[src/rtl/seq_run_monitor.sv]
// Run statistics for the sequence detector output: counts runs of z_i high, measures
// their length, tracks the longest, and offers each completed length over a 1-deep slot.
module seq_run_monitor #(
    parameter int unsigned CNT_W = 16,
    parameter int unsigned LEN_W = 8
) (
    input  logic             clk,
    input  logic             rst_n,
    input  logic             z_i,
    input  logic             clr_i,
    input  logic             run_ready_i,
    output logic             run_valid_o,
    output logic [LEN_W-1:0] run_len_o,
    output logic [LEN_W-1:0] run_max_o,
    output logic [CNT_W-1:0] evt_cnt_o,
    output logic             ovf_o,
    output logic             busy_o
);

    typedef enum logic [1:0] {
        IDLE,
        RUN,
        SKIP
    } state_e;

    state_e             state_q;
    logic [LEN_W-1:0]   len_q;
    logic [LEN_W-1:0]   len_d;
    logic [LEN_W-1:0]   run_len_q;
    logic [LEN_W-1:0]   run_max_q;
    logic [CNT_W-1:0]   evt_cnt_q;
    logic [CNT_W-1:0]   evt_cnt_d;
    logic               run_valid_q;
    logic               ovf_q;
    logic               slot_free;

    // Saturating increments and slot availability (free if empty or being read now).
    always_comb begin
        len_d     = (len_q == '1) ? len_q : len_q + LEN_W'(1);
        evt_cnt_d = (evt_cnt_q == '1) ? evt_cnt_q : evt_cnt_q + CNT_W'(1);
        slot_free = !run_valid_q || run_ready_i;
    end

    always_ff @(posedge clk or negedge rst_n) begin
        if (!rst_n) begin
            state_q     <= SKIP;
            len_q       <= '0;
            run_len_q   <= '0;
            run_max_q   <= '0;
            evt_cnt_q   <= '0;
            run_valid_q <= 1'b0;
            ovf_q       <= 1'b0;
        end else if (clr_i) begin
            state_q     <= SKIP;
            len_q       <= '0;
            run_len_q   <= '0;
            run_max_q   <= '0;
            evt_cnt_q   <= '0;
            run_valid_q <= 1'b0;
            ovf_q       <= 1'b0;
        end else begin
            if (run_valid_q && run_ready_i) begin
                run_valid_q <= 1'b0;
            end
            unique case (state_q)
                SKIP: begin
                    if (!z_i) state_q <= IDLE;
                end
                IDLE: begin
                    if (z_i) begin
                        state_q   <= RUN;
                        len_q     <= LEN_W'(1);
                        evt_cnt_q <= evt_cnt_d;
                    end
                end
                RUN: begin
                    if (z_i) begin
                        len_q <= len_d;
                    end else begin
                        state_q <= IDLE;
                        if (len_q > run_max_q) run_max_q <= len_q;
                        // A load here overrides the consume-clear above on the same edge.
                        if (slot_free) begin
                            run_len_q   <= len_q;
                            run_valid_q <= 1'b1;
                        end else begin
                            ovf_q <= 1'b1;
                        end
                    end
                end
                default: state_q <= SKIP;
            endcase
        end
    end

    assign run_valid_o = run_valid_q;
    assign run_len_o   = run_len_q;
    assign run_max_o   = run_max_q;
    assign evt_cnt_o   = evt_cnt_q;
    assign ovf_o       = ovf_q;
    assign busy_o      = (state_q == RUN);

endmodule
[config.mk]
export PLATFORM = ihp-sg13g2
export DESIGN_NAME = seq_run_monitor
export DESIGN_NICKNAME = d
export VERILOG_FILES = /design/src/rtl/seq_run_monitor.sv
export SDC_FILE = /design/constraint.sdc
export NUM_CORES = 1
export LEC_CHECK = 0
export BUFFER_PORTS_ARGS = -buffer_cell sg13g2_buf_2
export CORE_AREA = 24 24 129 132
export DETAILED_ROUTE_END_ITERATION = 8
export DIE_AREA = 0 0 153 156
export GPL_TIMING_DRIVEN = 0
export SETUP_SLACK_MARGIN = 0.4
export SYNTH_ARGS = -nofsm -noshare
export SYNTH_HDL_FRONTEND = slang
export SYNTH_SLANG_ARGS = --single-unit
export TNS_END_PERCENT = 5
[constraint.sdc]
create_clock -name clk -period 1.6 [get_ports clk]
set_input_delay 0.16 -clock clk [delete_from_list [all_inputs] [get_ports clk]]
set_output_delay 0.16 -clock clk [all_outputs]
set_load 0.01 [all_outputs]
[ihp-sg13g2_excerpts/config.mk]
# From ihp-sg13g2/config.mk (excerpt)
# A value set with ?= is a default, which the design's own settings replace.
export DONT_USE_CELLS += \
sg13g2_lgcp_1 \
sg13g2_sighold \
sg13g2_slgcp_1 \
sg13g2_dfrbp_2
export CORE_MARGIN ?= 17.5
export PLACE_DENSITY ?= 0.65
export MIN_ROUTING_LAYER    ?= Metal2
export MAX_ROUTING_LAYER    ?= Metal5
[ihp-sg13g2_excerpts/tech.lef]
# From ihp-sg13g2/lef/sg13g2_tech.lef (excerpt)
LAYER Metal1
  TYPE ROUTING ;
  DIRECTION HORIZONTAL ;
  PITCH 0.42 ;
  WIDTH 0.16 ;
END Metal1
LAYER Metal2
  TYPE ROUTING ;
  DIRECTION VERTICAL ;
  PITCH 0.48 ;
  WIDTH 0.20 ;
END Metal2
LAYER Metal3
  TYPE ROUTING ;
  DIRECTION HORIZONTAL ;
  PITCH 0.42 ;
  WIDTH 0.20 ;
END Metal3
LAYER Metal4
  TYPE ROUTING ;
  DIRECTION VERTICAL ;
  PITCH 0.48 ;
  WIDTH 0.20 ;
END Metal4
LAYER Metal5
  TYPE ROUTING ;
  DIRECTION HORIZONTAL ;
  PITCH 0.42 ;
  WIDTH 0.20 ;
END Metal5
# From ihp-sg13g2/lef/sg13g2_stdcell.lef (excerpt)
SITE CoreSite
  CLASS CORE ;
  SIZE 0.48 BY 3.78 ;
END CoreSite
[ihp-sg13g2_excerpts/setRC.tcl]
# From ihp-sg13g2/setRC.tcl (excerpt)
# kohm/um and pF/um, for estimates until the routed wires are extracted.
set_layer_rc -layer Metal2 -resistance 2.53519E-03 -capacitance 1.69121E-04
set_layer_rc -layer Metal3 -resistance 1.54329E-03 -capacitance 1.82832E-04
set_layer_rc -layer Metal4 -resistance 6.31424E-04 -capacitance 1.66454E-04
set_layer_rc -layer Metal5 -resistance 6.84051E-04 -capacitance 8.57431E-05
set_wire_rc -signal -resistance 2.07259E-03 -capacitance 1.73072E-04
set_wire_rc -clock -resistance 2.48603E-03 -capacitance 1.44812E-04
[ihp-sg13g2_excerpts/cells.lib]
/* Excerpt of the cell library that the flow read, with its values unchanged. It holds, for a
   selection of cell families, the type with the most total area after synthesis of run 1. Some
   cells of the worst setup path after synthesis of run 1 are included. Some of that path's arcs
   have their delay table, with only the index points near the path's slews and loads. Where several
   tables fit an arc's edges, the slowest sets its delay; tables that set no delay on this path are
   left out. Other cells, attributes and tables are omitted. */
/* ihp-sg13g2/lib/sg13g2_stdcell_typ_1p20V_25C.lib */
library (sg13g2_stdcell_typ_1p20V_25C) {
  delay_model : table_lookup;
  capacitive_load_unit (1,pf);
  leakage_power_unit : "1pW";
  time_unit : "1ns";
  voltage_unit : "1V";
  input_threshold_pct_fall : 50;
  input_threshold_pct_rise : 50;
  nom_temperature : 25;
  nom_voltage : 1.2;
  output_threshold_pct_fall : 50;
  output_threshold_pct_rise : 50;
  slew_lower_threshold_pct_fall : 20;
  slew_lower_threshold_pct_rise : 20;
  slew_upper_threshold_pct_fall : 80;
  slew_upper_threshold_pct_rise : 80;
  operating_conditions (sg13g2_stdcell_typ_1p20V_25C) {
    process : 1;
    temperature : 25;
    voltage : 1.2;
  }
  lu_table_template (TIMING_DELAY_7x7ds1) {
    variable_1 : input_net_transition;
    variable_2 : total_output_net_capacitance;
  }
  cell (sg13g2_a21oi_1) {
    area : 9.072;
    cell_leakage_power : 114.477;
    pin (Y) {
      direction : "output";
      function : "!((A1*A2)+B1)";
    }
    pin (A1) {
      direction : "input";
      capacitance : 0.00301392;
    }
    pin (A2) {
      direction : "input";
      capacitance : 0.00304949;
    }
    pin (B1) {
      direction : "input";
      capacitance : 0.00287829;
    }
  }
  cell (sg13g2_a221oi_1) {
    area : 14.5152;
    pin (Y) {
      direction : "output";
      function : "!((A1*A2)+(B1*B2)+C1)";
      timing () {
        related_pin : "B1";
        timing_sense : negative_unate;
        timing_type : combinational;
        when : "(A1 * !A2 * B2 * !C1)";
        cell_fall (TIMING_DELAY_7x7ds1) {
          index_1 ("0.0186, 0.0966, 0.174");
          index_2 ("0.001, 0.0234, 0.039");
          values ( \
            "0.0456987, 0.140543, 0.204977", \
            "0.0772352, 0.182867, 0.247744", \
            "0.0973099, 0.22022, 0.288454" \
          );
        }
      }
    }
    pin (A1) {
      direction : "input";
      capacitance : 0.00296655;
    }
    pin (A2) {
      direction : "input";
      capacitance : 0.00300247;
    }
    pin (B1) {
      direction : "input";
      capacitance : 0.00292453;
    }
    pin (B2) {
      direction : "input";
      capacitance : 0.00302059;
    }
    pin (C1) {
      direction : "input";
      capacitance : 0.0028559;
    }
  }
  cell (sg13g2_and2_1) {
    area : 9.072;
    pin (X) {
      direction : "output";
      function : "(A*B)";
      timing () {
        related_pin : "B";
        timing_sense : positive_unate;
        timing_type : combinational;
        cell_fall (TIMING_DELAY_7x7ds1) {
          index_1 ("0.0186, 0.0966");
          index_2 ("0.001, 0.0234");
          values ( \
            "0.0614448, 0.117965", \
            "0.0973659, 0.155017" \
          );
        }
      }
    }
    pin (A) {
      direction : "input";
      capacitance : 0.00254256;
    }
    pin (B) {
      direction : "input";
      capacitance : 0.00253612;
    }
  }
  cell (sg13g2_buf_2) {
    area : 9.072;
    pin (X) {
      direction : "output";
      function : "A";
      timing () {
        related_pin : "A";
        timing_sense : positive_unate;
        timing_type : combinational;
        cell_rise (TIMING_DELAY_7x7ds1) {
          index_1 ("0.0186, 0.0966");
          index_2 ("0.001, 0.0468, 0.078");
          values ( \
            "0.0560683, 0.126202, 0.169967", \
            "0.0935084, 0.164723, 0.20844" \
          );
        }
      }
    }
    pin (A) {
      direction : "input";
      capacitance : 0.00261926;
    }
  }
  cell (sg13g2_dfrbpq_1) {
    area : 48.9888;
    cell_leakage_power : 510.516;
    pin (Q) {
      direction : "output";
      function : "IQ";
      timing () {
        related_pin : "CLK";
        timing_sense : non_unate;
        timing_type : rising_edge;
        cell_fall (TIMING_DELAY_7x7ds1) {
          index_1 ("0.0186, 0.0966");
          index_2 ("0.001, 0.0234, 0.039");
          values ( \
            "0.154285, 0.209118, 0.243731", \
            "0.191894, 0.246853, 0.281603" \
          );
        }
      }
    }
    pin (CLK) {
      direction : "input";
      capacitance : 0.00276968;
    }
    pin (D) {
      direction : "input";
      capacitance : 0.00141962;
    }
    pin (RESET_B) {
      direction : "input";
      capacitance : 0.00508666;
    }
    ff (IQ,IQN) {
      clear : "RESET_B'";
      clocked_on : "CLK";
      next_state : "D";
    }
  }
  cell (sg13g2_mux2_1) {
    area : 18.144;
    cell_leakage_power : 246.339;
    pin (X) {
      direction : "output";
      function : "(!S*A0)+(S*A1)";
      timing () {
        related_pin : "S";
        timing_sense : negative_unate;
        timing_type : combinational;
        when : "(A0 * !A1)";
        cell_fall (TIMING_DELAY_7x7ds1) {
          index_1 ("0.0186, 0.0966");
          index_2 ("0.001, 0.0234");
          values ( \
            "0.138607, 0.204684", \
            "0.171992, 0.237997" \
          );
        }
      }
    }
    pin (A0) {
      direction : "input";
      capacitance : 0.00278055;
    }
    pin (A1) {
      direction : "input";
      capacitance : 0.00288461;
    }
    pin (S) {
      direction : "input";
      capacitance : 0.00505031;
    }
  }
  cell (sg13g2_nand2_1) {
    area : 7.2576;
    cell_leakage_power : 81.2456;
    pin (Y) {
      direction : "output";
      function : "!(A*B)";
    }
    pin (A) {
      direction : "input";
      capacitance : 0.00288593;
    }
    pin (B) {
      direction : "input";
      capacitance : 0.00297812;
    }
  }
  cell (sg13g2_nor2_1) {
    area : 7.2576;
    cell_leakage_power : 82.9235;
    pin (Y) {
      direction : "output";
      function : "!(A+B)";
    }
    pin (A) {
      direction : "input";
      capacitance : 0.00304068;
    }
    pin (B) {
      direction : "input";
      capacitance : 0.00291906;
    }
  }
}
# == Word level (Yosys, flattened, before mapping) ==
# Index checks and enable logic that the tools add are counted.
# totals
regBits,44
word_cells,68
# op_classes
n_addsub,2
n_lt_le_gt_ge,1
eq_ne,11
n_mux,30
n_reduce_logical,17
# ops
cell,count
$mux W8,12
$mux W16,4
$add A16 B1 Y16 const B,1
$eq A16 B16 Y1 const B,1
$pmux W8 S2,1
$reduce_and A3 Y1,4
$reduce_bool A2 Y1,5
$mux W1,9
$ne A3 B3 Y1 const B,3
$add A8 B1 Y8 const B,1
$eq A8 B8 Y1 const B,1
$gt A8 B8 Y1,1
$mux W2,3
$ne A2 B2 Y1 const B,2
$pmux W2 S2,1
$reduce_and A4 Y1,1
$ne A3 B2 Y1 const B,1
$reduce_bool A3 Y1,1
$eq A2 B1 Y1 const B,1
$eq A2 B2 Y1 const B,1
$logic_not A2 Y1,1
$ne A2 B1 Y1 const B,1
$reduce_and A2 Y1,1
$reduce_or A2 Y1,1
3 further kinds,3

# == Longest topological paths before layout ==
# Gate-level depths: netlist of run 1.
# logic_depth
ltp_word,6
depth_mapped,7
mapped_depth_nobuf,5

# == Least setup slack after synthesis of run 1 ==
# Ideal clock, no wire load.
# synth_timing
kind,flip-flop to flip-flop
from,register len_q[0]
to,register run_max_q[1] (netlist: run_max_o[1])
setup_time_ns,0.122
arrival_ns,1.007
required_ns,1.478
path_slack_ns,0.471
path_stages_with_launch,8
path_buffers,2
period_less_slack_ns,1.129
cell_sequence,dfrbpq_1 > and2_1 > buf_1 > a221oi_1 > a221oi_1 > o21ai_1 > buf_2 > mux2_1
# synth_between
elab_chain_len,3
# synth_rtl
element,line,text
"start, declared",27,logic [LEN_W-1:0] len_q;
"start signal, assigned",78,len_q <= len_d;
$gt A8 B8 Y1,81,if (len_q > run_max_q) run_max_q <= len_q;
$reduce_bool A2 Y1 (no source line),-,
$reduce_and A3 Y1 (no source line),-,
"end signal, assigned",81,
"end, declared",30,logic [LEN_W-1:0] run_max_q;
# No other way between the ends.
# A chain may end at the register's enable or synchronous reset.

# == Final worst setup path of run 1 ==
# layout_timing
from,register len_q[0]
to,register run_max_q[2] (netlist: run_max_o[2])
# Same word-level chain as after synthesis.

# == Cells and area after synthesis of run 1, for the excerpt's cell types ==
# synth_cells_by_type
cell_type,count,area_um2
dfrbpq_1,44,2155.5
nor2_1,31,225.0
nand2_1,30,217.7
a21oi_1,21,190.5
mux2_1,9,163.3
and2_1,8,72.6
a221oi_1,4,58.1
buf_2,2,18.1
other types (17),106,1054.2
total,255,4155.0

# == Slew, load and delay along the worst setup path after synthesis of run 1 ==
# Ideal clock, no wire load.
# synth_launch
kind,flip-flop to flip-flop
launch_clk_at_ns,0.0000
# synth_arcs
cell_type,pins,edge_in_out,in_slew_ns,load_pF,cell_delay_ns
dfrbpq_1,CLK->Q,rise->fall,0.0000,0.0182,0.1875
and2_1,B->X,fall->fall,0.0640,0.0022,0.0855
buf_1,A->X,fall->fall,0.0202,0.0195,0.0989
a221oi_1,B2->Y,fall->rise,0.0684,0.0029,0.1430
a221oi_1,B1->Y,rise->fall,0.1083,0.0033,0.0913
o21ai_1,A1->Y,fall->rise,0.0728,0.0027,0.0985
buf_2,A->X,rise->rise,0.0713,0.0357,0.1350
mux2_1,S->X,rise->fall,0.0832,0.0014,0.1675
# synth_path_end
arrival_ns,1.0073
required_ns,1.4782
path_slack_ns,0.4709

==> results of run 1 <==
-- final timing paths --
kind | slack [ns] | start | cells past startpoint | to
setup / recovery | 0.39 | len_q[0] | 7 | run_max_o[2]
hold / removal | 0.14 | z_i | 3 | state_q[0]
setup reg to reg | 0.39 | len_q[0] | 7 | run_max_o[2]
hold reg to reg | 0.29 | ovf_o | 2 | ovf_o
max in group asynchronous | 0.95 | rst_n | 3 | evt_cnt_o[9]
min in group asynchronous | 0.33 | rst_n | 2 | run_max_o[5]
-- final cells by class --
type,count,area [µm²]
fillers,671,5757
flip-flops and latches,44,2174
clock buffers,9,130.6
inverters,12,65.32
plain buffers,10,96.16
repair buffers,67,571.5
clock inverters,4,21.77
multi-input cells,189,1863
-- stage by stage --
stage | hold slack, ns | power, mW
2_1_floorplan | 0.2570 | 1.547
3_3_place_gp | 0.2785 | 1.579
3_5_place_dp | 0.2813 | 1.589
4_1_cts | 0.1342 | 2.045
5_1_grt | 0.1303 | 2.100
6_report | 0.1413 | 2.033
-- worst max-delay path: cells and delay by family (launching register included) --
family	cells	cell delay, ns
compound gates	3	0.39
buf+inv	2	0.25
flops	1	0.20
mux	1	0.17
simple gates	1	0.08
-- layout by cell type (no fill, tap or decap), drive strengths merged --
cell type,instances
nand4,11
nor3,4
inv,16
o21ai,10
xor2,5
a21o,1
nand3b,3
a21oi,21
nand3,10
nand2,30
and3,5
nor2b,12
or3,4
buf,86
xnor2,4
and4,4
or2,2
mux2,9
nor2,31
a221oi,4
nor4,1
dfrbpq,44
and2,8
nand2b,10
-- per-layer routing --
metal   wire length, µm  part of all wire  global-route usage  up-vias
Metal1                -                 -                   -     1064
Metal4               86             0.010                   0        0
Metal3             3834              0.45             0.07701       27
Metal5                0                 0                   0        -
Metal2             4508              0.53              0.1202      884
-- report_power, final --
group          internal [mW]  switching (mW)
Combinational         0.0255          0.0511
Sequential              1.49         0.00628
Clock                  0.214           0.242
Total                   1.73           0.300
-- cell families (layout without fill, tap and decap cells) --
logic type,after synthesis,count (layout),synth area share
compound gates,36,36,0.08472
buf+inv,22,102,0.03406
mux,9,9,0.03930
xor+xnor,9,9,0.03144
simple gates,135,135,0.2917
flops,44,44,0.5188
-- registers in the layout, summed over array words and instances, names as in the netlist --
register and cells:
state_q 2, run_valid_o 1, ovf_o 1, run_len_o 8
run_max_o 8, evt_cnt_o 16, len_q 8
-- what timing repair did --
action,CTS,global route
endpoints found under the setup margin,19,33
setup buffers,4,11
resized for setup,7,12
pin swaps,4,7
==> metrics.txt, run 1 <==
Top FF cell, synth=dfrbpq_1; Static Leak=375.1 nW; Synthesized Nets=260; fin cells=335; Slew Viols, Final=0; Final Hold Viols=0; Cell Area, Synth=4155 µm²; Slew HR=0.8866; Worst Setup Slack, final=0.3947 ns; Crit path required time=1.71 ns; Mapped Cells=255; CP Cell Sequence=and2_1, buf_4, a221oi_1, a221oi_1, o21ai_1, buf_4, mux2_1; Core Util, Final=0.4609; total CTS buffers=9; Total GRT Usage=0.04798; Setup WS pre-CTS=0.2262 ns; Layout area overhead=18.47%; global route total overflow=0; Synthesis Warnings=1; post-synthesis sequential area ratio=0.5188; FMAX=829.7 MHz; Netlist cell types=25; largest net degree at the start of global routing=9; Final nets=338; # Taps=0; clock root buffer=buf_4; DRC Markers=0; Post-Route WL=8.429 mm; Ports=40; Hold-fix buffers, CTS=0; Finish-stage setup viols=0; leading cell type by number of instances after synthesis=dfrbpq_1; area post-placement=4603 µm²; DRT Pass-1 Iters=4; worst slew pin tran=0.2844 ns; Site Rows=27; Tcrit/Tclk final=0.7533; CTS sink count=44; Initial Util=0.3891; initial antenna violation count=0; Crit Path Class=reg2reg; outcome=completed; P per Cell Area=412.9 nW/µm²; PortBufs=39; Worst VDD drop=0.004047 V; top-area cell type share of the netlist area=0.5188; hpwl dp=6.311 mm; skew final=0.002949 ns; post-route ant nets=0; share of cells above drive strength 1=0.2000; DIE AREA=23870 µm²; kind of end point of the critical path=flip-flop; Yosys reg bits=44; die width=153 µm; clock buffer depth=2; first-pass GRT wire length=12.95 mm; vias per cell=5.896; total number of vias=1975; largest cells by area after synthesis=dfrbpq_1 (52%), nor2_1 (5.4%), nand2_1 (5.2%); Reg clk slew, reported paths=0.04 ns; max-fanout violation count=0; WL/cell=25.16 µm; Synth Area per Inst=16.29 µm²; Fin Setup TNS=0 ns; Commonest cells post-synth=dfrbpq_1 (44), nor2_1 (31), nand2_1 (30); worst min-delay path class=in2reg; CTS tree=built; CP Max Fanout=7; Synth area leader=dfrbpq_1; Die Y=156 µm; Final Instance Area=4922 µm²; placed cell count=307; First DRT Iteration DRCs=141; Skew-Pair Late Insertion Delay=0.23 ns; number of global-route vias before repair=2008; core box area=10680 µm²; n_diodes=0; Slowest-stage cell, CP=dfrbpq_2; CP Launch Type=flip-flop; CP arrival=1.32 ns; Tmin final=1.205 ns; Crit path largest cell delay=0.20 ns; # Max-Cap Violations=0; RSZ-0062 raised after global routing=yes; htree depth=3; Final Wtd Congestion=0.4953
No activity file was read; power rests on OpenSTA's default activity.
==> run 2, diff against run 1 <==
Clock period 1.6 ns to 1.1 ns, I/O delays scaled along.
==> metrics.txt, run 2 (synthesis results as in run 1) <==
CP arrival=1.30 ns; largest net degree at the start of global routing=9; Worst Setup Slack, final=-0.09365 ns; Final nets=339; Site Rows=27; worst slew pin tran=0.2449 ns; Crit path required time=1.20 ns; core box area=10680 µm²; Die Y=156 µm; Slew Viols, Final=0; clock root buffer=buf_4; Layout area overhead=27.34%; worst hold margin=0.08625 ns; first-pass GRT wire length=13.49 mm; RSZ-0062 raised after global routing=yes; Metal2 WL=4.472 mm; failing checks=negative setup slack; Total GRT Usage=0.04998; P per Cell Area=572.4 nW/µm²; Reg clk slew, reported paths=0.05 ns; Ports=40; Crit Path Class=reg2reg; routed length on Metal4=238 µm; share of cells above drive strength 1=0.3628; vias per cell=6.047; CP Max Fanout=8; Tcrit/Tclk final=1.085; most frequent cells in the layout=buf_2 (45), nor2_1 (28), dfrbpq_2 (24); number of global-route vias before repair=2132; # Max-Cap Violations=0; total CTS buffers=9; First DRT Iteration DRCs=175; Worst VDD drop=0.006033 V; Overall Power=3.029 mW; hpwl dp=6.298 mm; commonest non-fill, non-tap cell in the layout=buf_2; DRC Markers=0; Skew-Pair Late Insertion Delay=0.23 ns; DRT Pass-1 Iters=4; FMAX=837.8 MHz; CTS tree=built; total number of vias=2050; Final Wtd Congestion=0.5049; CP Launch Type=flip-flop; outcome=finished with violations; Slew HR=0.9023; Initial Util=0.3891; htree depth=3; Static Leak=364.5 nW; skew final=0.008449 ns; post-route ant nets=0; Hold-fix buffers, CTS=0; Final Hold Viols=0; kind of end point of the critical path=flip-flop; Metal3 WL=3.817 mm; CTS sink count=44; PortBufs=39; max reg flops=16; n_diodes=0; Post-Route WL=8.528 mm; WL/cell=25.16 µm; DIE AREA=23870 µm²; max-fanout violation count=0; worst min-delay path class=in2reg; die width=153 µm; global route total overflow=0; initial antenna violation count=0; Finish-stage setup viols=19; # Taps=0; Tmin final=1.194 ns; clock buffer depth=2
run 2: cell count changes in the layout (fill, tap and decap cells not counted), sizes merged:
cell,delta
buf,+4
run 2: power by group:
part | internal, mW | switching (mW)
Sequential | 2.17 | 0.00882
Combinational | 0.0522 | 0.0795
Clock | 0.342 | 0.372
run 2: cell type report:
class / instances / area, µm²
fillers: 628 / 5389
flip-flops and latches: 44 / 2199
multi-input cells: 189 / 1972
repair buffers: 68 / 751.2
clock buffers: 12 / 152.4
plain buffers: 10 / 123.4
inverters: 12 / 70.76
clock inverters: 4 / 21.77
run 2: per-layer routing:
layer	global-route usage	share of wire
Metal5	0	0
Metal4	0	0.028
Metal3	0.07861	0.45
Metal2	0.1273	0.52
run 2: final timing paths:
| check | from | to | slack [ns] | cells after the start |
|---|---|---|---|---|
| min | z_i | state_q[0] | 0.09 | 3 |
| max in group asynchronous | rst_n | run_len_o[4] | 0.53 | 3 |
| min reg2reg | ovf_o | ovf_o | 0.29 | 2 |
| max | evt_cnt_o[7] | evt_cnt_o[1] | -0.09 | 9 |
| max reg2reg | evt_cnt_o[7] | evt_cnt_o[1] | -0.09 | 9 |
| min in group asynchronous | rst_n | run_valid_o | 0.26 | 2 |
run 2: through the flow:
| step | instance area (µm²) | cells | worst slack [ns] | utilization | setup TNS [ns] |
|---|---|---|---|---|---|
| 3_5_place_dp | 4625 | 307 | -0.2991 | 0.4331 | -5.365 |
| 5_1_grt | 5291 | 339 | -0.1902 | 0.4954 | -2.858 |
| 3_3_place_gp | 4531 | 294 | -0.1884 | 0.4242 | -2.057 |
| 4_1_cts | 5049 | 337 | -0.08063 | 0.4728 | -0.9775 |
| 6_report | 5291 | 339 | -0.09365 | 0.4954 | -1.257 |
| 2_1_floorplan | 4177 | 255 | 0.02878 | - | 0 |
run 2: timing repair:
item                                    in CTS  in global routing
setup buffers                               14                  2
endpoints found under the setup margin      49                 61
endpoints found under the hold margin        0                  0
resized for setup                           33                 45
pin swaps                                   15                 36
run 2: critical path: stages, from the launching register on:
cell      delay (ns)
dfrbpq_2        0.19
nand4_1         0.13
buf_2           0.12
or3_1           0.15
buf_8           0.08
o21ai_1         0.09
buf_2           0.11
buf_8           0.08
o21ai_1         0.06
a21oi_1         0.06
==> run 3, diff against run 2 <==
Clock period 1.1 ns to 1.4 ns, I/O delays scaled along.
==> metrics.txt, run 3 (synthesis results as in run 1) <==
DRC Markers=0; Layout area overhead=19.26%; worst r2r path cells=9; commonest non-fill, non-tap cell in the layout=buf_2; Reg clk slew, reported paths=0.05 ns; Crit path largest cell delay=0.19 ns; Slowest-stage cell, CP=dfrbpq_2; Worst Hold Depth=3; global route total overflow=0; total number of vias=1983; Die Y=156 µm; RSZ-0062 raised after global routing=yes; PortBufs=39; Hold Path Origin=z_i; Site Rows=27; First DRT Iteration DRCs=128; P per Cell Area=476.0 nW/µm²; total CTS buffers=9; die width=153 µm; DIE AREA=23870 µm²; worst slew pin tran=0.2868 ns; CP Max Fanout=8; Final Wtd Congestion=0.5049; DRT Pass-1 Iters=4; WL/cell=24.61 µm; FMAX=837.6 MHz; Metal2 WL=4.331 mm; number of global-route vias before repair=2115; CP Cell Sequence=nand4_1, buf_2, or3_1, buf_8, o21ai_1, buf_2, buf_8, o21ai_1, a21oi_1; Finish-stage setup viols=0; most frequent cells in the layout=buf_2 (42), dfrbpq_1 (34), buf_1 (33); htree depth=3; Static Leak=374.9 nW; Worst VDD drop=0.004313 V; kind of end point of the critical path=flip-flop; Buf/Inv on CP=4; clock root buffer=buf_4; max reg flops=16; share of cells above drive strength 1=0.1958; Skew-Pair Late Insertion Delay=0.23 ns; Crit Path Class=reg2reg; Top delay family on crit path=buffers and inverters; Final Hold Viols=0; # Taps=0; fill count=654; worst min-delay path class=in2reg; fin cells=337; largest net degree at the start of global routing=9; Crit path required time=1.50 ns; core box area=10680 µm²; Tcrit/Tclk final=0.8528; Total GRT Usage=0.04956; CTS sink count=44; outcome=completed; # Max-Cap Violations=0; Slew HR=0.8856; initial antenna violation count=0; n_diodes=0; placed cell count=307; routed length on Metal4=193 µm; Ports=40; first-pass GRT wire length=13.38 mm; post-route ant nets=0; Fin Setup TNS=0 ns; Final nets=337; Post-Route WL=8.293 mm; R2R Path End=evt_cnt_o[5]; R2R setup slack=0.21 ns; Initial Util=0.3891; clock buffer depth=2; skew final=0.008885 ns; Slew Viols, Final=0; max-fanout violation count=0; hold endpoint=state_q[0]; origin of the critical flop-to-flop path=evt_cnt_o[7]; CP arrival=1.30 ns; CTS tree=built; CP Launch Type=flip-flop; vias per cell=5.884; Metal3 WL=3.769 mm; Hold-fix buffers, CTS=0; hpwl dp=6.298 mm; Tmin final=1.194 ns
[run 3: area by class of cell]
| cell class | count | area, µm² | share of cell area |
|---|---|---|---|
| Clock inverter | 4 | 21.77 | 0.004394 |
| Multi-Input combinational cell | 189 | 1858 | 0.3750 |
| Clock buffer | 12 | 152.4 | 0.03076 |
| Sequential cell | 44 | 2174 | 0.4387 |
| Inverter | 12 | 65.32 | 0.01318 |
| Timing Repair Buffer | 66 | 569.7 | 0.1150 |
| Buffer | 10 | 114.3 | 0.02307 |
[run 3: power by group]
group,switching (mW),total (mW),internal (mW)
registers,0.00655,1.71,1.71
logic,0.0576,0.0868,0.0291
clock network,0.291,0.560,0.269
total,0.355,2.36,2.00
[run 3: worst register-to-register path: cells and delay by family (launching register included)]
kind	cells	stage delay [ns]
AO/OA/AOI/OAI	3	0.21
buffers and inverters	4	0.39
flip-flops	1	0.19
AND/OR/NAND/NOR	2	0.28
[run 3: how the worst max path moves through the flow]
stage,startpoint,endpoint,slack (ns),depth (start not counted)
after global routing,evt_cnt_o[8],evt_cnt_o[0],0.12,9
after CTS,evt_cnt_o[10],evt_cnt_o[5],0.22,9
after detailed placement,evt_cnt_o[7],evt_cnt_o[5],0.0009,8
final,evt_cnt_o[7],evt_cnt_o[5],0.21,9
after global placement,state_q[0],evt_cnt_o[13],0.11,5
after floorplan,len_q[1],run_max_o[1],0.33,7
[run 3: timing repair]
item                       in CTS  in global routing
setup endpoints to repair      41                 42
gates resized for setup         6                  0
pin swaps                      11                  3
setup buffers                  14                  0
hold endpoints to repair        0                  0
[run 3: stage by stage]
| step | utilization | area [µm²] | power [mW] | hold slack, ns | worst slack (ns) |
|---|---|---|---|---|---|
| 6_report | 0.4640 | 4955 | 2.358 | 0.1143 | 0.2061 |
| 5_1_grt | 0.4640 | 4955 | 2.438 | 0.09816 | 0.1185 |
| 4_1_cts | 0.4640 | 4955 | 2.383 | 0.1045 | 0.2164 |
| 3_5_place_dp | 0.4331 | 4625 | 1.817 | 0.2866 | 0.0009485 |
| 3_3_place_gp | 0.4242 | 4531 | 1.807 | 0.2788 | 0.1116 |
| 2_1_floorplan | - | 4177 | 1.771 | 0.2370 | 0.3288 |
[run 3: metal layers]
| layer | up-vias | GRT usage | part of all wire |
|---|---|---|---|
| Metal1 | 1071 | - | - |
| Metal2 | 884 | 0.1252 | 0.52 |
| Metal3 | 28 | 0.07876 | 0.45 |
| Metal4 | 0 | 0 | 0.023 |
| Metal5 | - | 0 | 0 |
